==> config.mk <==
export PLATFORM = asap7
export DESIGN_NAME = bike_sprite_fetch
export DESIGN_NICKNAME = d
export VERILOG_FILES = /design/src/rtl/bike_sprite_fetch.sv
export SDC_FILE = /design/constraint.sdc
export NUM_CORES = 1
export LEC_CHECK = 0
export BUFFER_PORTS_ARGS = -buffer_cell BUFx3_ASAP7_75t_R
export CAP_MARGIN = 20
export CORE_MARGIN = 2
export CORE_UTILIZATION = 45
export CORNER = TC
export CTS_CLUSTER_DIAMETER = 20
export CTS_CLUSTER_SIZE = 14
export DETAILED_ROUTE_END_ITERATION = 8
export HOLD_SLACK_MARGIN = 8.0
export PLACE_DENSITY = 0.78
export SYNTH_ARGS = -nofsm -noshare
export SYNTH_HDL_FRONTEND = slang
export SYNTH_SLANG_ARGS = --single-unit
export TNS_END_PERCENT = 50
==> constraint.sdc <==
# times in ps, capacitances in fF
create_clock -name Clk -period 920 [get_ports Clk]
set_input_delay 230 -clock Clk [delete_from_list [all_inputs] [get_ports Clk]]
set_output_delay 230 -clock Clk [all_outputs]
set_load 2 [all_outputs]
==> src/rtl/bike_sprite_fetch.sv <==
// ---------------------------------------------------------------------------
// bike_sprite_fetch
//
// Two-stage pixel pipeline in front of the per-direction bike sprite tables.
// Stage 1 checks whether the scanned pixel lies inside the bike's footprint.
// It registers the sprite-local coordinates and the table select.
// Stage 2 samples the RGB that the tables return and applies transparency
// and crash blinking. It then registers the final BikeOn/RGB for the color
// mapper.
//
// Bike position, direction and crash flag are copied into shadow registers
// only on frame_start, so the sprite cannot tear within a frame.
//
// Ports
//   Clk, Reset_n             clock, asynchronous active-low reset
//   frame_start              one-cycle pulse at start of vertical blank
//   pixel_valid              DrawX/DrawY is a visible pixel this cycle
//   DrawX, DrawY             current scan coordinates
//   BikeX, BikeY, BikeDir    bike top-left corner and heading (game logic)
//   Crashed                  bike blinks while high (sampled per frame)
//   SpriteX, SpriteY, SprDir registered table address / table select
//   SpriteR/G/B              RGB returned combinationally by the tables
//   BikeOn, BikeR/G/B        registered bike pixel result
// Latency: SpriteX/Y/SprDir at N+1, BikeOn/RGB at N+2.
// ---------------------------------------------------------------------------
module bike_sprite_fetch #(
  parameter logic [9:0]  SPRITE_W        = 10'd8,
  parameter logic [9:0]  SPRITE_H        = 10'd8,
  parameter logic [23:0] TRANSPARENT_RGB = 24'h000000,
  parameter logic [5:0]  BLINK_FRAMES    = 6'd15
) (
  input  logic       Clk,
  input  logic       Reset_n,
  input  logic       frame_start,
  input  logic       pixel_valid,
  input  logic [9:0] DrawX,
  input  logic [9:0] DrawY,
  input  logic [9:0] BikeX,
  input  logic [9:0] BikeY,
  input  logic [1:0] BikeDir,
  input  logic       Crashed,
  output logic [9:0] SpriteX,
  output logic [9:0] SpriteY,
  output logic [1:0] SprDir,
  input  logic [7:0] SpriteR,
  input  logic [7:0] SpriteG,
  input  logic [7:0] SpriteB,
  output logic       BikeOn,
  output logic [7:0] BikeR,
  output logic [7:0] BikeG,
  output logic [7:0] BikeB
);

  typedef enum logic [1:0] {
    SOLID     = 2'd0,
    BLINK_ON  = 2'd1,
    BLINK_OFF = 2'd2
  } blink_state_t;

  // -------------------------------------------------------------------------
  // Per-frame shadow copies of the game inputs
  // -------------------------------------------------------------------------
  logic [9:0] cur_x_reg;
  logic [9:0] cur_y_reg;
  logic [1:0] cur_dir_reg;
  logic       cur_crash_reg;

  always_ff @(posedge Clk or negedge Reset_n) begin
    if (!Reset_n) begin
      cur_x_reg     <= 10'd0;
      cur_y_reg     <= 10'd0;
      cur_dir_reg   <= 2'd0;
      cur_crash_reg <= 1'b0;
    end else if (frame_start) begin
      cur_x_reg     <= BikeX;
      cur_y_reg     <= BikeY;
      cur_dir_reg   <= BikeDir;
      cur_crash_reg <= Crashed;
    end
  end

  // -------------------------------------------------------------------------
  // Blink controller
  // The counter counts frame_starts within the current ON or OFF half-period.
  // The check happens before the increment, so each half-period lasts
  // exactly BLINK_FRAMES frames, and the frame that enters BLINK_ON is the
  // first frame of that half-period.
  // -------------------------------------------------------------------------
  blink_state_t blink_state_reg;
  blink_state_t blink_state_next;
  logic [5:0]   blink_cnt_reg;
  logic [5:0]   blink_cnt_next;
  logic         blank_phase;

  always_ff @(posedge Clk or negedge Reset_n) begin
    if (!Reset_n) begin
      blink_state_reg <= SOLID;
      blink_cnt_reg   <= 6'd0;
    end else begin
      blink_state_reg <= blink_state_next;
      blink_cnt_reg   <= blink_cnt_next;
    end
  end

  always_comb begin
    blink_state_next = blink_state_reg;
    blink_cnt_next   = blink_cnt_reg;
    if (frame_start) begin
      if (!Crashed) begin
        // Clearing the crash always wins over a pending toggle.
        blink_state_next = SOLID;
        blink_cnt_next   = 6'd0;
      end else begin
        unique case (blink_state_reg)
          SOLID: begin
            blink_state_next = BLINK_ON;
            blink_cnt_next   = 6'd0;
          end
          BLINK_ON, BLINK_OFF: begin
            // '>=' guards against a counter left above the limit.
            if (blink_cnt_reg >= (BLINK_FRAMES - 6'd1)) begin
              blink_cnt_next   = 6'd0;
              blink_state_next = (blink_state_reg == BLINK_ON) ? BLINK_OFF : BLINK_ON;
            end else begin
              blink_cnt_next = blink_cnt_reg + 6'd1;
            end
          end
          default: begin
            blink_state_next = SOLID;
            blink_cnt_next   = 6'd0;
          end
        endcase
      end
    end
  end

  // BLINK_OFF is only reachable while the latched crash flag is set.
  // The extra term keeps the bike solid if the two ever disagree.
  assign blank_phase = (blink_state_reg == BLINK_OFF) && cur_crash_reg;

  // -------------------------------------------------------------------------
  // Stage 1: footprint test and sprite-local coordinates
  // The bounds are compared in 11 bits. A bike near the right or bottom
  // edge therefore clips cleanly and cannot wrap around to column or row 0.
  // -------------------------------------------------------------------------
  logic [10:0] draw_x_ext;
  logic [10:0] draw_y_ext;
  logic [10:0] left_ext;
  logic [10:0] top_ext;
  logic [10:0] right_ext;
  logic [10:0] bottom_ext;
  logic [9:0]  dist_x;
  logic [9:0]  dist_y;
  logic        hit;

  assign draw_x_ext = {1'b0, DrawX};
  assign draw_y_ext = {1'b0, DrawY};
  assign left_ext   = {1'b0, cur_x_reg};
  assign top_ext    = {1'b0, cur_y_reg};
  assign right_ext  = left_ext + {1'b0, SPRITE_W};
  assign bottom_ext = top_ext + {1'b0, SPRITE_H};

  assign dist_x = DrawX - cur_x_reg;
  assign dist_y = DrawY - cur_y_reg;

  assign hit = pixel_valid
            && (draw_x_ext >= left_ext) && (draw_x_ext < right_ext)
            && (draw_y_ext >= top_ext)  && (draw_y_ext < bottom_ext);

  logic [9:0] sprite_x_reg;
  logic [9:0] sprite_y_reg;
  logic [1:0] spr_dir_reg;
  logic       hit1_reg;

  always_ff @(posedge Clk or negedge Reset_n) begin
    if (!Reset_n) begin
      sprite_x_reg <= 10'd0;
      sprite_y_reg <= 10'd0;
      spr_dir_reg  <= 2'd0;
      hit1_reg     <= 1'b0;
    end else begin
      // Outside the footprint the tables are addressed at (0,0). This keeps
      // the table address quiet, and the result is masked by hit1 anyway.
      sprite_x_reg <= hit ? dist_x : 10'd0;
      sprite_y_reg <= hit ? dist_y : 10'd0;
      spr_dir_reg  <= cur_dir_reg;
      hit1_reg     <= hit;
    end
  end

  assign SpriteX = sprite_x_reg;
  assign SpriteY = sprite_y_reg;
  assign SprDir  = spr_dir_reg;

  // -------------------------------------------------------------------------
  // Stage 2: transparency, blink mask and registered color
  // -------------------------------------------------------------------------
  logic [23:0] table_rgb;
  logic        bike_on_next;
  logic        bike_on_reg;

  assign table_rgb    = {SpriteR, SpriteG, SpriteB};
  assign bike_on_next = hit1_reg && (table_rgb != TRANSPARENT_RGB) && !blank_phase;

  always_ff @(posedge Clk or negedge Reset_n) begin
    if (!Reset_n) begin
      bike_on_reg <= 1'b0;
    end else begin
      bike_on_reg <= bike_on_next;
    end
  end

  // One identical register per color channel. Channel 2 is R, 1 is G, 0 is B.
  logic [7:0] chan_reg [3];

  for (genvar gi = 0; gi < 3; gi++) begin : g_chan
    always_ff @(posedge Clk or negedge Reset_n) begin
      if (!Reset_n) begin
        chan_reg[gi] <= 8'd0;
      end else begin
        chan_reg[gi] <= bike_on_next ? table_rgb[gi*8 +: 8] : 8'd0;
      end
    end
  end

  assign BikeOn = bike_on_reg;
  assign BikeR  = chan_reg[2];
  assign BikeG  = chan_reg[1];
  assign BikeB  = chan_reg[0];

endmodule

Word-level counts from Yosys, hierarchy flattened
Cells that the tools add are included.
{"block": "totals", "reg_bits": 79, "inputBits": 71, "out_inout_bits": 47, "word_cells": 51}
{"block": "classes", "addsub": 5, "order_cmp": 5, "n_eq_ne": 3, "muxes": 12, "reduce_logical": 12}
{"op": "$mux W8", "n": 3}
{"op": "$reduce_bool A24 Y1", "n": 1}
{"op": "$add A10 B4 Y11 const B", "n": 2}
{"op": "$lt A10 B11 Y1", "n": 2}
{"op": "$ge A10 B10 Y1", "n": 2}
{"op": "$mux W10", "n": 2}
{"op": "$sub A10 B10 Y10", "n": 2}
{"op": "$mux W6", "n": 3}
{"op": "$logic_and A1 B1 Y1", "n": 7}
{"op": "$add A6 B1 Y6 const B", "n": 1}
{"op": "$ge A6 B4 Y1 const B", "n": 1}
{"op": "$mux W2", "n": 3}
{"op": "$pmux W2 S2", "n": 1}
{"op": "$ne A3 B3 Y1 const B", "n": 1}
{"op": "$eq A2 B1 Y1 const B", "n": 1}
{"op": "$eq A2 B2 Y1 const B", "n": 1}
{"op": "$logic_not A2 Y1", "n": 1}
{"op": "$reduce_and A2 Y1", "n": 1}
{"op": "$reduce_or A2 Y1", "n": 1}
{"op": "$logic_not A1 Y1", "n": 1}

Depth between registers and ports, before layout
Gate-level depths: netlist of the first run.
{"block": "depth", "word_depth": 6, "mapped_depth": 9, "mapped_depth_nobuf": 9}

Worst setup path after synthesis of the first run
No wires, ideal clock.
{"block": "synth_timing", "path_type": "input to register", "startpoint": "input DrawY[9]", "endpoint": "register sprite_x_reg[2], in the netlist SpriteX[2]", "setup_ps": 20.6, "arrival_time_ps": 465.6, "required_time_ps": 899.4, "slack_ps": 433.7, "stages": 7, "n_path_buf": 1, "cell_sequence": "BUFx2 > XNOR2x2 > OR5x1 > AO221x1 > AO221x1 > AOI221x1 > AND3x2"}
{"block": "synth_via", "elab_chain_len": 4, "word_cells_on_any_way": 5, "cone_classes": "2 x order compare; 1 x mux; 2 x reduce/logical"}
{"element": "start: declaration", "line_no": "37", "text": "input logic [9:0] DrawY,"}
{"element": "$ge A10 B10 Y1", "line_no": "168", "text": "&& (draw_y_ext >= top_ext) && (draw_y_ext < bottom_ext);"}
{"element": "$logic_and A1 B1 Y1", "line_no": "168"}
{"element": "$logic_and A1 B1 Y1 (*)", "line_no": "168"}
{"element": "$mux W10 (*)", "line_no": "184", "text": "sprite_x_reg <= hit ? dist_x : 10'd0;"}
{"element": "end signal: assignment", "line_no": "184"}
{"element": "end: declaration", "line_no": "170", "text": "logic [9:0] sprite_x_reg;"}
Every way passes the cells marked *; elsewhere a longest branch is shown, timed or not.
A chain may end at the register's enable or synchronous reset.

Worst setup path after layout of the first run
{"block": "layout_timing", "startpoint": "input DrawX[0]", "endpoint": "register sprite_x_reg[0], in the netlist SpriteX[0]"}
{"block": "layout_via", "elab_chain_len": 6, "word_cells_on_any_way": 8, "cone_classes": "1 x add/sub; 2 x order compare; 1 x mux; 4 x reduce/logical"}
{"element": "start: declaration", "line_no": "36", "text": "input logic [9:0] DrawX,"}
{"element": "$ge A10 B10 Y1", "line_no": "167", "text": "&& (draw_x_ext >= left_ext) && (draw_x_ext < right_ext)"}
{"element": "$logic_and A1 B1 Y1 (2 in a row)", "line_no": "167"}
{"element": "$logic_and A1 B1 Y1 (2 in a row)", "line_no": "168"}
{"element": "$mux W10 (*)", "line_no": "184"}
Marked as above.

==> results.txt, run 1 <==
Critical Path RT: 975 ps
Wirelength per Cell: 1.78 um
Layout-stage area growth over the synthesis result: 23.4%
Count of routing violations after the opening detailed-route iteration: 62
Largest clock skew in the final design: 3.73 ps
Arrival time at the worst endpoint: 515 ps
Worst Slack Setup Final: 460 ps
Final core occ: 0.579
Antenna viol nets, final: 0
# clock sinks: 63
TritonCTS Buffers: 9
Starting density of the core: 0.469
Share of synthesized registers carrying an async set or reset: 1.00
Hold-fix buffers, CTS: 0
Sequential area share after synthesis: 0.426
Number of nets in the layout: 633
Worst hold path class: flip-flop to flip-flop
Largest area contributor in the synthesized netlist: DFFASRHQNx1_ASAP7_75t_R
Global router's overall resource usage: 0.0605
Transition time of the tightest slew-check pin: 186 ps
Type of the worst setup path: input pin to flip-flop
Crit share post-route: 0.500
DIE AREA: 230 um2
Post-Route Hold Slack: 48.1 ps
Clock Latency Late Sink: 62 ps
Global-route wire length before repair: 1820 um
First-pass DRT Iterations: 4
Number of antenna repair diodes: 0
Number of synthesized register bits: 63
Unrepaired setup endpoints after global routing: no
Most used DFF post-synth: DFFASRHQNx1_ASAP7_75t_R
Via density: 6.02
Cells after DPL: 629
Global-route congestion overflow total: 0
Worst Setup Start Kind: input pin
Gates resized, CTS repair: 0
Proportion of layout cells with a drive suffix above 1: 0.389
Detailed-route via count: 3886
Worst-path clk slew: 24 ps
Outcome: complete, no violations
Die width: 15.2 um
Cell with the most instances after synthesis: DFFASRHQNx1_ASAP7_75t_R
Yosys warnings: 1
Relative slew slack: 0.420
Number of library cell types mapped by synthesis: 39
Post-Route Setup TNS: 0 ps
Leakage: 0.0489 uW
Number of global-route vias before repair: 3711
Filler-free cell count of the finished design: 645
Mean post-synth cell area: 0.137 um2
Total wirelength of the detailed-routed design: 1150 um
Fmax achieved: 2170 MHz
Final worst path period need: 460 ps
Number of max-capacitance violations reported: 0
Filler cell count in the final layout: 671
Number of endpoints failing setup at the final stage: 0
Largest net degree at the start of global routing: 64
Worst slack at placement: 397 ps
Setup repair bufs after CTS: 0
Power per unit of standard cell area: 2600 nW/um2
Post-route DRC: 0
Area occupied by multi-input gates: 26.1 um2
Largest driver fanout on the critical path: 7
Depth of the CTS H-tree: 3
Die height: 15.2 um
Worst voltage drop across the vdd grid: 1.45 mV
Biggest area contributors in the synthesized netlist: DFFASRHQNx1_ASAP7_75t_R 43%, AND2x2_ASAP7_75t_R 6.7%, AO21x1_ASAP7_75t_R 5.3%, INVx1_ASAP7_75t_R 4.7%, NOR2x1_ASAP7_75t_R 4.1%
I/O pin cnt: 118
Mapped Cells: 410
Number of max-slew violations in the final report: 0
IO buf count: 103
Hold Fails Final Rpt: 0
Total standard cell area after synthesis: 56.0 um2
Post-detailed-placement half-perimeter wirelength: 948 um
Share of Yosys cell area claimed by the top area cell type: 0.426
Worst setup EP type: flip-flop
Largest buffer count on any clock path: 2
Global placement routability congestion: 0.546
Clock tree from TritonCTS: built
Area taken by flip-flops and latches: 23.9 um2
Root Driver: BUFx4_ASAP7_75t_R
Row Count: 40
Core footprint: 120 um2
Leading cell types by count after synthesis: 63 x DFFASRHQNx1_ASAP7_75t_R, 60 x INVx1_ASAP7_75t_R, 43 x AND2x2_ASAP7_75t_R
-- cells by family (layout without fill, tap and decap cells) --
| kind of cell | after synthesis | after routing | share of synthesized area |
|---|---|---|---|
| AOI/OAI and AO/OA | 88 | 88 | 0.180 |
| buffers and inverters | 99 | 179 | 0.106 |
| xor gates and xnor gates | 17 | 17 | 0.0486 |
| other | 2 | 77 | 0.00156 |
| adders and majority gates | 8 | 8 | 0.0213 |
| DFF | 63 | 63 | 0.426 |
| and+or+nand+nor | 133 | 133 | 0.217 |
-- metrics by stage --
stage / area [um2] / power (uW)
after global routing: 69.2 / 187
after floorplan: 59.3 / 113
final: 69.2 / 180
after global placement: 67.4 / 124
after CTS: 69.2 / 181
after detailed placement: 67.4 / 125
-- cell type report --
type | count | share of cell area
Multi-Input combinational cell | 246 | 0.378
Tie cell | 77 | 0.0487
Clock buffer | 9 | 0.0133
Clock inverter | 7 | 0.0129
Tap cell | 80 | 0.0337
Inverter | 60 | 0.0379
Sequential cell | 63 | 0.345
Timing Repair Buffer | 103 | 0.130
-- metal layers --
metal  wire length, um  share of wire  up-vias  GRT usage
M7                   0              0        -          0
M6                   0              0        0          0
M5                 127           0.11        2     0.0416
M4                 113          0.098       88     0.0284
M3                 511           0.44      209      0.111
M2                 397           0.35     2028      0.119
M1                   -              -     1559          -
-- critical path, stage by stage --
cell,delay [ps]
BUFx3_ASAP7_75t_R,15
OR2x2_ASAP7_75t_R,25
INVx1_ASAP7_75t_R,16
FAx1_ASAP7_75t_R,28
MAJx2_ASAP7_75t_R,36
OAI21x1_ASAP7_75t_R,11
AO221x1_ASAP7_75t_R,29
AO221x1_ASAP7_75t_R,31
AOI221x1_ASAP7_75t_R,34
OA211x2_ASAP7_75t_R,58
-- power by group --
group          internal (uW)  switching [uW]
Clock                   22.0            34.6
Sequential              60.9            8.35
Combinational           28.7            25.1
-- worst paths after layout --
| kind | depth (start not counted) | end | start | slack, ps |
|---|---|---|---|---|
| max | 10 | SpriteX[0]$_DFF_PN0_ | DrawX[0] | 460 |
| min | 1 | SprDir[1]$_DFF_PN0_ | cur_dir_reg[1]$_DFFE_PN0P_ | 48 |
| max reg2reg | 6 | SpriteX[2]$_DFF_PN0_ | cur_y_reg[4]$_DFFE_PN0P_ | 532 |
| min reg2reg | 1 | SprDir[1]$_DFF_PN0_ | cur_dir_reg[1]$_DFFE_PN0P_ | 48 |
| max in group asynchronous | 1 | cur_y_reg[9]$_DFFE_PN0P_ | Reset_n | 683 |
| min in group asynchronous | 1 | BikeB[6]$_DFF_PN0_ | Reset_n | 193 |
-- cells in the final DEF, fill, tap and decap left out, types with 10 or more instances in the layout --
master                     n
OR2x2_ASAP7_75t_R         10
DFFASRHQNx1_ASAP7_75t_R   63
NOR2x1_ASAP7_75t_R        26
TIEHIx1_ASAP7_75t_R       63
AND2x2_ASAP7_75t_R        43
OR3x1_ASAP7_75t_R         14
OAI21x1_ASAP7_75t_R       10
AO21x1_ASAP7_75t_R        34
XNOR2x2_ASAP7_75t_R       14
TIELOx1_ASAP7_75t_R       14
INVx1_ASAP7_75t_R         60
BUFx3_ASAP7_75t_R        103
No activity file was read; power rests on OpenSTA's default activity.
==> run 2, diff against run 1 <==
--- a/config.mk
+++ b/config.mk
@@ -14,7 +14,7 @@
 export CTS_CLUSTER_SIZE = 14
 export DETAILED_ROUTE_END_ITERATION = 8
 export HOLD_SLACK_MARGIN = 8.0
-export PLACE_DENSITY = 0.78
+export PLACE_DENSITY = 0.8
 export SYNTH_ARGS = -nofsm -noshare
 export SYNTH_HDL_FRONTEND = slang
 export SYNTH_SLANG_ARGS = --single-unit
==> constraint.sdc (replaced) <==
# times in ps, capacitances in fF
create_clock -name Clk -period 420 [get_ports Clk]
set_input_delay 105 -clock Clk [delete_from_list [all_inputs] [get_ports Clk]]
set_output_delay 105 -clock Clk [all_outputs]
set_load 2 [all_outputs]
==> run 2 against run 1 <==
Against the previous run:
- clock power is 120% higher
- design area grew 0.65%
- final cell count is 1.1% higher
- combinational power increased by 130%
- via count is 3.3% higher
- flip-flop and latch count unchanged
- critical path type is now flip-flop to flip-flop
==> results.txt, run 2 (same netlist as run 1, synthesis figures left out) <==
Outcome: complete, no violations
Starting density of the core: 0.469 (unchanged)
Fmax achieved: 2730 MHz
Wirelength per Cell: 1.84 um (+3.1%)
Largest net degree at the start of global routing: 64 (unchanged)
Largest driver fanout on the critical path: 10 (+3)
Global-route wire length before repair: 1880 um (+3.2%)
Type of the worst setup path: flip-flop to flip-flop
Worst Setup Start Kind: flip-flop
Number of nets in the layout: 640 (+1.1%)
Leading cell type in the layout, fill and taps excluded: BUFx3_ASAP7_75t_R
Setup repair bufs after CTS: 0 (unchanged)
Global placement routability congestion: 0.547 (+0.24%)
Number of antenna repair diodes: 0 (unchanged)
Final total power: 399 uW (+120%)
Worst hold path class: flip-flop to flip-flop
Commonest non-fill, non-tap cells in the layout: 110 x BUFx3_ASAP7_75t_R, 63 x DFFASRHQNx1_ASAP7_75t_R, 63 x TIEHIx1_ASAP7_75t_R
Relative slew slack: 0.361 (-0.0592)
Detailed-route via count: 4015 (+3.3%)
Global router's overall resource usage: 0.0628 (+0.00223)
Proportion of layout cells with a drive suffix above 1: 0.397 (+0.00747)
Via density: 6.16 (+2.2%)
Gates resized, CTS repair: 0 (unchanged)
Cells after DPL: 636 (+1.1%)
Post-Route Setup TNS: 0 ps (unchanged)
Worst slack at placement: 24.1 ps (-373 ps)
Clock Latency Late Sink: 62 ps (about the same)
Root Driver: BUFx4_ASAP7_75t_R
Worst voltage drop across the vdd grid: 2.91 mV (+100%)
Arrival time at the worst endpoint: 410 ps (-105 ps)
Hold Fails Final Rpt: 0 (unchanged)
Critical Path RT: 465 ps (-510 ps)
Crit share post-route: 0.871
Worst Slack Setup Final: 54.3 ps (-406 ps)
Worst setup EP type: flip-flop
Depth of the CTS H-tree: 3 (unchanged)
Number of global-route vias before repair: 3892 (+4.9%)
Post-detailed-placement half-perimeter wirelength: 995 um (+5.0%)
Clock tree from TritonCTS: built
Row Count: 40 (unchanged)
Global-route congestion overflow total: 0 (unchanged)
IO buf count: 103 (unchanged)
I/O pin cnt: 118 (unchanged)
Number of max-slew violations in the final report: 0 (unchanged)
Number of max-capacitance violations reported: 0 (unchanged)
Leakage: 0.0498 uW (+1.7%)
Die height: 15.2 um (unchanged)
Post-route DRC: 0 (unchanged)
Power per unit of standard cell area: 5740 nW/um2 (+120%)
DIE AREA: 230 um2 (unchanged)
# clock sinks: 63 (unchanged)
Die width: 15.2 um (unchanged)
Final worst path period need: 366 ps
Worst-path clk slew: 23 ps (about the same)
Count of routing violations after the opening detailed-route iteration: 59 (-4.8%)
Core footprint: 120 um2 (unchanged)
Filler-free cell count of the finished design: 652 (+1.1%)
Total wirelength of the detailed-routed design: 1200 um (+4.3%)
TritonCTS Buffers: 9 (unchanged)
Number of endpoints failing setup at the final stage: 0 (unchanged)
Antenna viol nets, final: 0 (unchanged)
Layout-stage area growth over the synthesis result: 24.2%
Hold-fix buffers, CTS: 0 (unchanged)
Largest clock skew in the final design: 3.35 ps (-0.372 ps)
Transition time of the tightest slew-check pin: 205 ps (+18.9 ps)
Largest buffer count on any clock path: 2 (unchanged)
First-pass DRT Iterations: 3 (-1)
Unrepaired setup endpoints after global routing: no
==> run 2: cell count changes in the layout (fill, tap and decap cells not counted) <==
cell,before,now
CKINVDCx5p33_ASAP7_75t_R,1,0
BUFx3_ASAP7_75t_R,103,110
INVx3_ASAP7_75t_R,2,3
INVx6_ASAP7_75t_R,2,1
BUFx10_ASAP7_75t_R,0,1
==> run 2: path summary, 6_finish.rpt <==
check | slack [ps] | start | cells after the start | to
max | 54 | cur_y_reg[5]$_DFFE_PN0P_ | 6 | SpriteY[2]$_DFF_PN0_
max reg2reg | 54 | cur_y_reg[5]$_DFFE_PN0P_ | 6 | SpriteY[2]$_DFF_PN0_
min in group asynchronous | 60 | Reset_n | 1 | BikeB[6]$_DFF_PN0_
min reg2reg | 50 | cur_dir_reg[0]$_DFFE_PN0P_ | 1 | SprDir[0]$_DFF_PN0_
max in group asynchronous | 301 | Reset_n | 1 | cur_y_reg[9]$_DFFE_PN0P_
min | 50 | cur_dir_reg[0]$_DFFE_PN0P_ | 1 | SprDir[0]$_DFF_PN0_
==> run 2: area by class of cell <==
cell class | count | area (um2)
sequential | 63 | 23.9
fill | 653 | 49.9
timing repair buffer | 110 | 9.62
inverter | 60 | 2.62
clock buffer | 10 | 1.12
multi-input combinational | 246 | 26.1
tap | 80 | 2.33
clock inverter | 6 | 0.525
tie | 77 | 3.37
==> run 2: power by group <==
group / switching [uW] / internal (uW)
clock network: 71.0 / 55.5
registers: 14.3 / 134
logic: 60.1 / 64.9
total: 145 / 254
==> run 2: routing by layer <==
layer,routed length [um],up-vias,track usage
M1,-,1573,-
M2,400,2129,0.121
M3,566,225,0.122
M4,110,88,0.0253
M5,122,0,0.0414
M6,0,0,0
M7,0,-,0
==> run 2: worst max-delay path, stage by stage (launching register included) <==
cell	delay [ps]
DFFASRHQNx1_ASAP7_75t_R	85
OR4x1_ASAP7_75t_R	76
OA211x2_ASAP7_75t_R	45
OR3x1_ASAP7_75t_R	30
AO221x1_ASAP7_75t_R	32
AOI221x1_ASAP7_75t_R	39
AND3x2_ASAP7_75t_R	39
==> run 2: metrics by stage <==
step,util,hold WS (ps),cell area [um2]
floorplan,-,48.7,59.3
global placement,0.569,50.4,68.0
detailed placement,0.569,50.3,68.0
CTS,0.582,49.9,69.6
global route,0.582,51.3,69.6
finish,0.582,49.8,69.6
==> run 3, diff against run 2 <==
--- a/config.mk
+++ b/config.mk
@@ -8,13 +8,13 @@
 export BUFFER_PORTS_ARGS = -buffer_cell BUFx3_ASAP7_75t_R
 export CAP_MARGIN = 20
 export CORE_MARGIN = 2
-export CORE_UTILIZATION = 45
+export CORE_UTILIZATION = 35
 export CORNER = TC
 export CTS_CLUSTER_DIAMETER = 20
 export CTS_CLUSTER_SIZE = 14
 export DETAILED_ROUTE_END_ITERATION = 8
 export HOLD_SLACK_MARGIN = 8.0
-export PLACE_DENSITY = 0.8
+export PLACE_DENSITY = 0.67
 export SYNTH_ARGS = -nofsm -noshare
 export SYNTH_HDL_FRONTEND = slang
 export SYNTH_SLANG_ARGS = --single-unit
==> run 3 against run 2 <==
Against the previous run:
- core utilization is 13 points lower
- combinational power hardly changed
- total power is 1.9% lower
- design area is 0.42% higher
- setup slack better by 3.6 ps
- non-clock buffer count is 1 higher
- largest cell class unchanged
- clock power is 6% lower
- via count is 0.12% lower
- flip-flop and latch count stayed put
- worst hold slack better by 0.29 ps
- first-iteration DRC count is 53% higher
==> results.txt, run 3 (same netlist as run 1, synthesis figures left out) <==
Outcome: complete, no violations
Type of the worst setup path: flip-flop to flip-flop
Relative slew slack: 0.362 (+0.00103)
Largest clock skew in the final design: 3.60 ps (+0.249 ps)
Number of antenna repair diodes: 0 (unchanged)
Number of global-route vias before repair: 3894 (+0.051%)
First-pass DRT Iterations: 3 (unchanged)
Setup repair bufs after CTS: 0 (unchanged)
Starting density of the core: 0.359 (-0.110)
Count of routing violations after the opening detailed-route iteration: 90 (+53%)
Antenna viol nets, final: 0 (unchanged)
Depth of the CTS H-tree: 3 (unchanged)
Fmax achieved: 2760 MHz (+1.0%)
Commonest non-fill, non-tap cells in the layout: 111 x BUFx3_ASAP7_75t_R, 63 x DFFASRHQNx1_ASAP7_75t_R, 63 x TIEHIx1_ASAP7_75t_R
Global router's overall resource usage: 0.0551 (-0.00763)
Clock Latency Late Sink: 62 ps (about the same)
Global-route wire length before repair: 1970 um (+5.2%)
Hold-fix buffers, CTS: 0 (unchanged)
Die width: 16.7 um (+9.9%)
Row Count: 46 (+15%)
Power per unit of standard cell area: 5610 nW/um2 (-2.3%)
Post-detailed-placement half-perimeter wirelength: 1030 um (+3.8%)
Worst setup EP type: flip-flop
IO buf count: 103 (unchanged)
Number of max-slew violations in the final report: 0 (unchanged)
Core footprint: 156 um2 (+31%)
Detailed-route via count: 4010 (-0.12%)
Proportion of layout cells with a drive suffix above 1: 0.397 (unchanged)
Total wirelength of the detailed-routed design: 1260 um (+5.0%)
Final worst path period need: 362 ps (-3.62 ps)
Transition time of the tightest slew-check pin: 204 ps (-0.329 ps)
Root Driver: BUFx4_ASAP7_75t_R
# clock sinks: 63 (unchanged)
Critical Path RT: 464 ps (about the same)
Worst voltage drop across the vdd grid: 1.55 mV (-47%)
Post-route DRC: 0 (unchanged)
DIE AREA: 277 um2 (+21%)
Largest net degree at the start of global routing: 64 (unchanged)
Hold Fails Final Rpt: 0 (unchanged)
Via density: 6.04 (-1.9%)
Worst Slack Setup Final: 57.9 ps (+3.62 ps)
TritonCTS Buffers: 9 (unchanged)
Post-Route Setup TNS: 0 ps (unchanged)
Clock tree from TritonCTS: built
Leakage: 0.0496 uW (-0.23%)
Largest buffer count on any clock path: 2 (unchanged)
Worst Setup Start Kind: flip-flop
Largest driver fanout on the critical path: 9 (-1)
Worst-path clk slew: 22 ps (about the same)
Die height: 16.7 um (+9.9%)
Global-route congestion overflow total: 0 (unchanged)
Arrival time at the worst endpoint: 406 ps (-4 ps)
Crit share post-route: 0.862 (-0.00862)
Number of endpoints failing setup at the final stage: 0 (unchanged)
Filler cell count in the final layout: 827 (+27%)
Unrepaired setup endpoints after global routing: no
Global placement routability congestion: 0.574 (+5.0%)
Number of nets in the layout: 641 (+0.16%)
I/O pin cnt: 118 (unchanged)
Layout-stage area growth over the synthesis result: 24.7%
Wirelength per Cell: 1.90 um (+3.1%)
Number of max-capacitance violations reported: 0 (unchanged)
Leading cell type in the layout, fill and taps excluded: BUFx3_ASAP7_75t_R
Worst slack at placement: 20.8 ps (-3.39 ps)
Worst hold path class: flip-flop to flip-flop
Gates resized, CTS repair: 0 (unchanged)
==> run 3: cell types whose count changed in the layout (fill, tap and decap cells not counted), sizes merged <==
cell | before | now
BUF | 120 | 121
INV | 66 | 65
==> run 3: power by group <==
part	internal, uW	switching, uW
registers	134	14.0
logic	65.2	60.7
clock network	51.6	66.8
total	250	141
==> run 3: area by class of cell <==
| type | instances | area (um2) | share of cell area |
|---|---|---|---|
| clock buffer | 10 | 1.09 | 0.0156 |
| clock inverter | 5 | 0.408 | 0.00584 |
| inverter | 60 | 2.62 | 0.0375 |
| multi-input combinational | 246 | 26.1 | 0.374 |
| sequential | 63 | 23.9 | 0.342 |
| tap | 92 | 2.68 | 0.0384 |
| tie | 77 | 3.37 | 0.0482 |
| timing repair buffer | 111 | 9.71 | 0.139 |
==> run 3: final timing paths <==
| check | cells after the start | to | slack [ps] | startpoint |
|---|---|---|---|---|
| max | 6 | SpriteY[0]$_DFF_PN0_ | 58 | cur_x_reg[6]$_DFFE_PN0P_ |
| min | 1 | SprDir[0]$_DFF_PN0_ | 50 | cur_dir_reg[0]$_DFFE_PN0P_ |
| max reg2reg | 6 | SpriteY[0]$_DFF_PN0_ | 58 | cur_x_reg[6]$_DFFE_PN0P_ |
| min reg2reg | 1 | SprDir[0]$_DFF_PN0_ | 50 | cur_dir_reg[0]$_DFFE_PN0P_ |
| max in group asynchronous | 1 | cur_y_reg[9]$_DFFE_PN0P_ | 297 | Reset_n |
| min in group asynchronous | 1 | BikeG[1]$_DFF_PN0_ | 65 | Reset_n |
==> run 3: metal layers <==
metal | up-vias | routed length, um | global-route usage
M1 | 1575 | - | -
M2 | 2127 | 450 | 0.108
M3 | 199 | 562 | 0.100
M4 | 105 | 91 | 0.0206
M5 | 4 | 154 | 0.0450
M6 | 0 | 0 | 0
M7 | - | 0 | 0
==> run 3: worst max-delay path: stages, from the launching register on <==
cell and delay, ps:
DFFASRHQNx1_ASAP7_75t_R 86, OR4x1_ASAP7_75t_R 72, OA211x2_ASAP7_75t_R 43, OR3x1_ASAP7_75t_R 30, AO221x1_ASAP7_75t_R 33, AOI221x1_ASAP7_75t_R 40, AND3x2_ASAP7_75t_R 40
==> run 3: per-stage QoR <==
stage / util / cells / cell area [um2] / hold WS (ps) / power [uW]
after global routing: 0.447 / 664 / 69.9 / 52.8 / 409
after floorplan: - / 485 / 59.3 / 48.7 / 247
after CTS: 0.447 / 664 / 69.9 / 50.8 / 395
final: 0.447 / 664 / 69.9 / 50.1 / 392
after detailed placement: 0.438 / 649 / 68.4 / 51.1 / 277
after global placement: 0.438 / 649 / 68.4 / 50.3 / 275
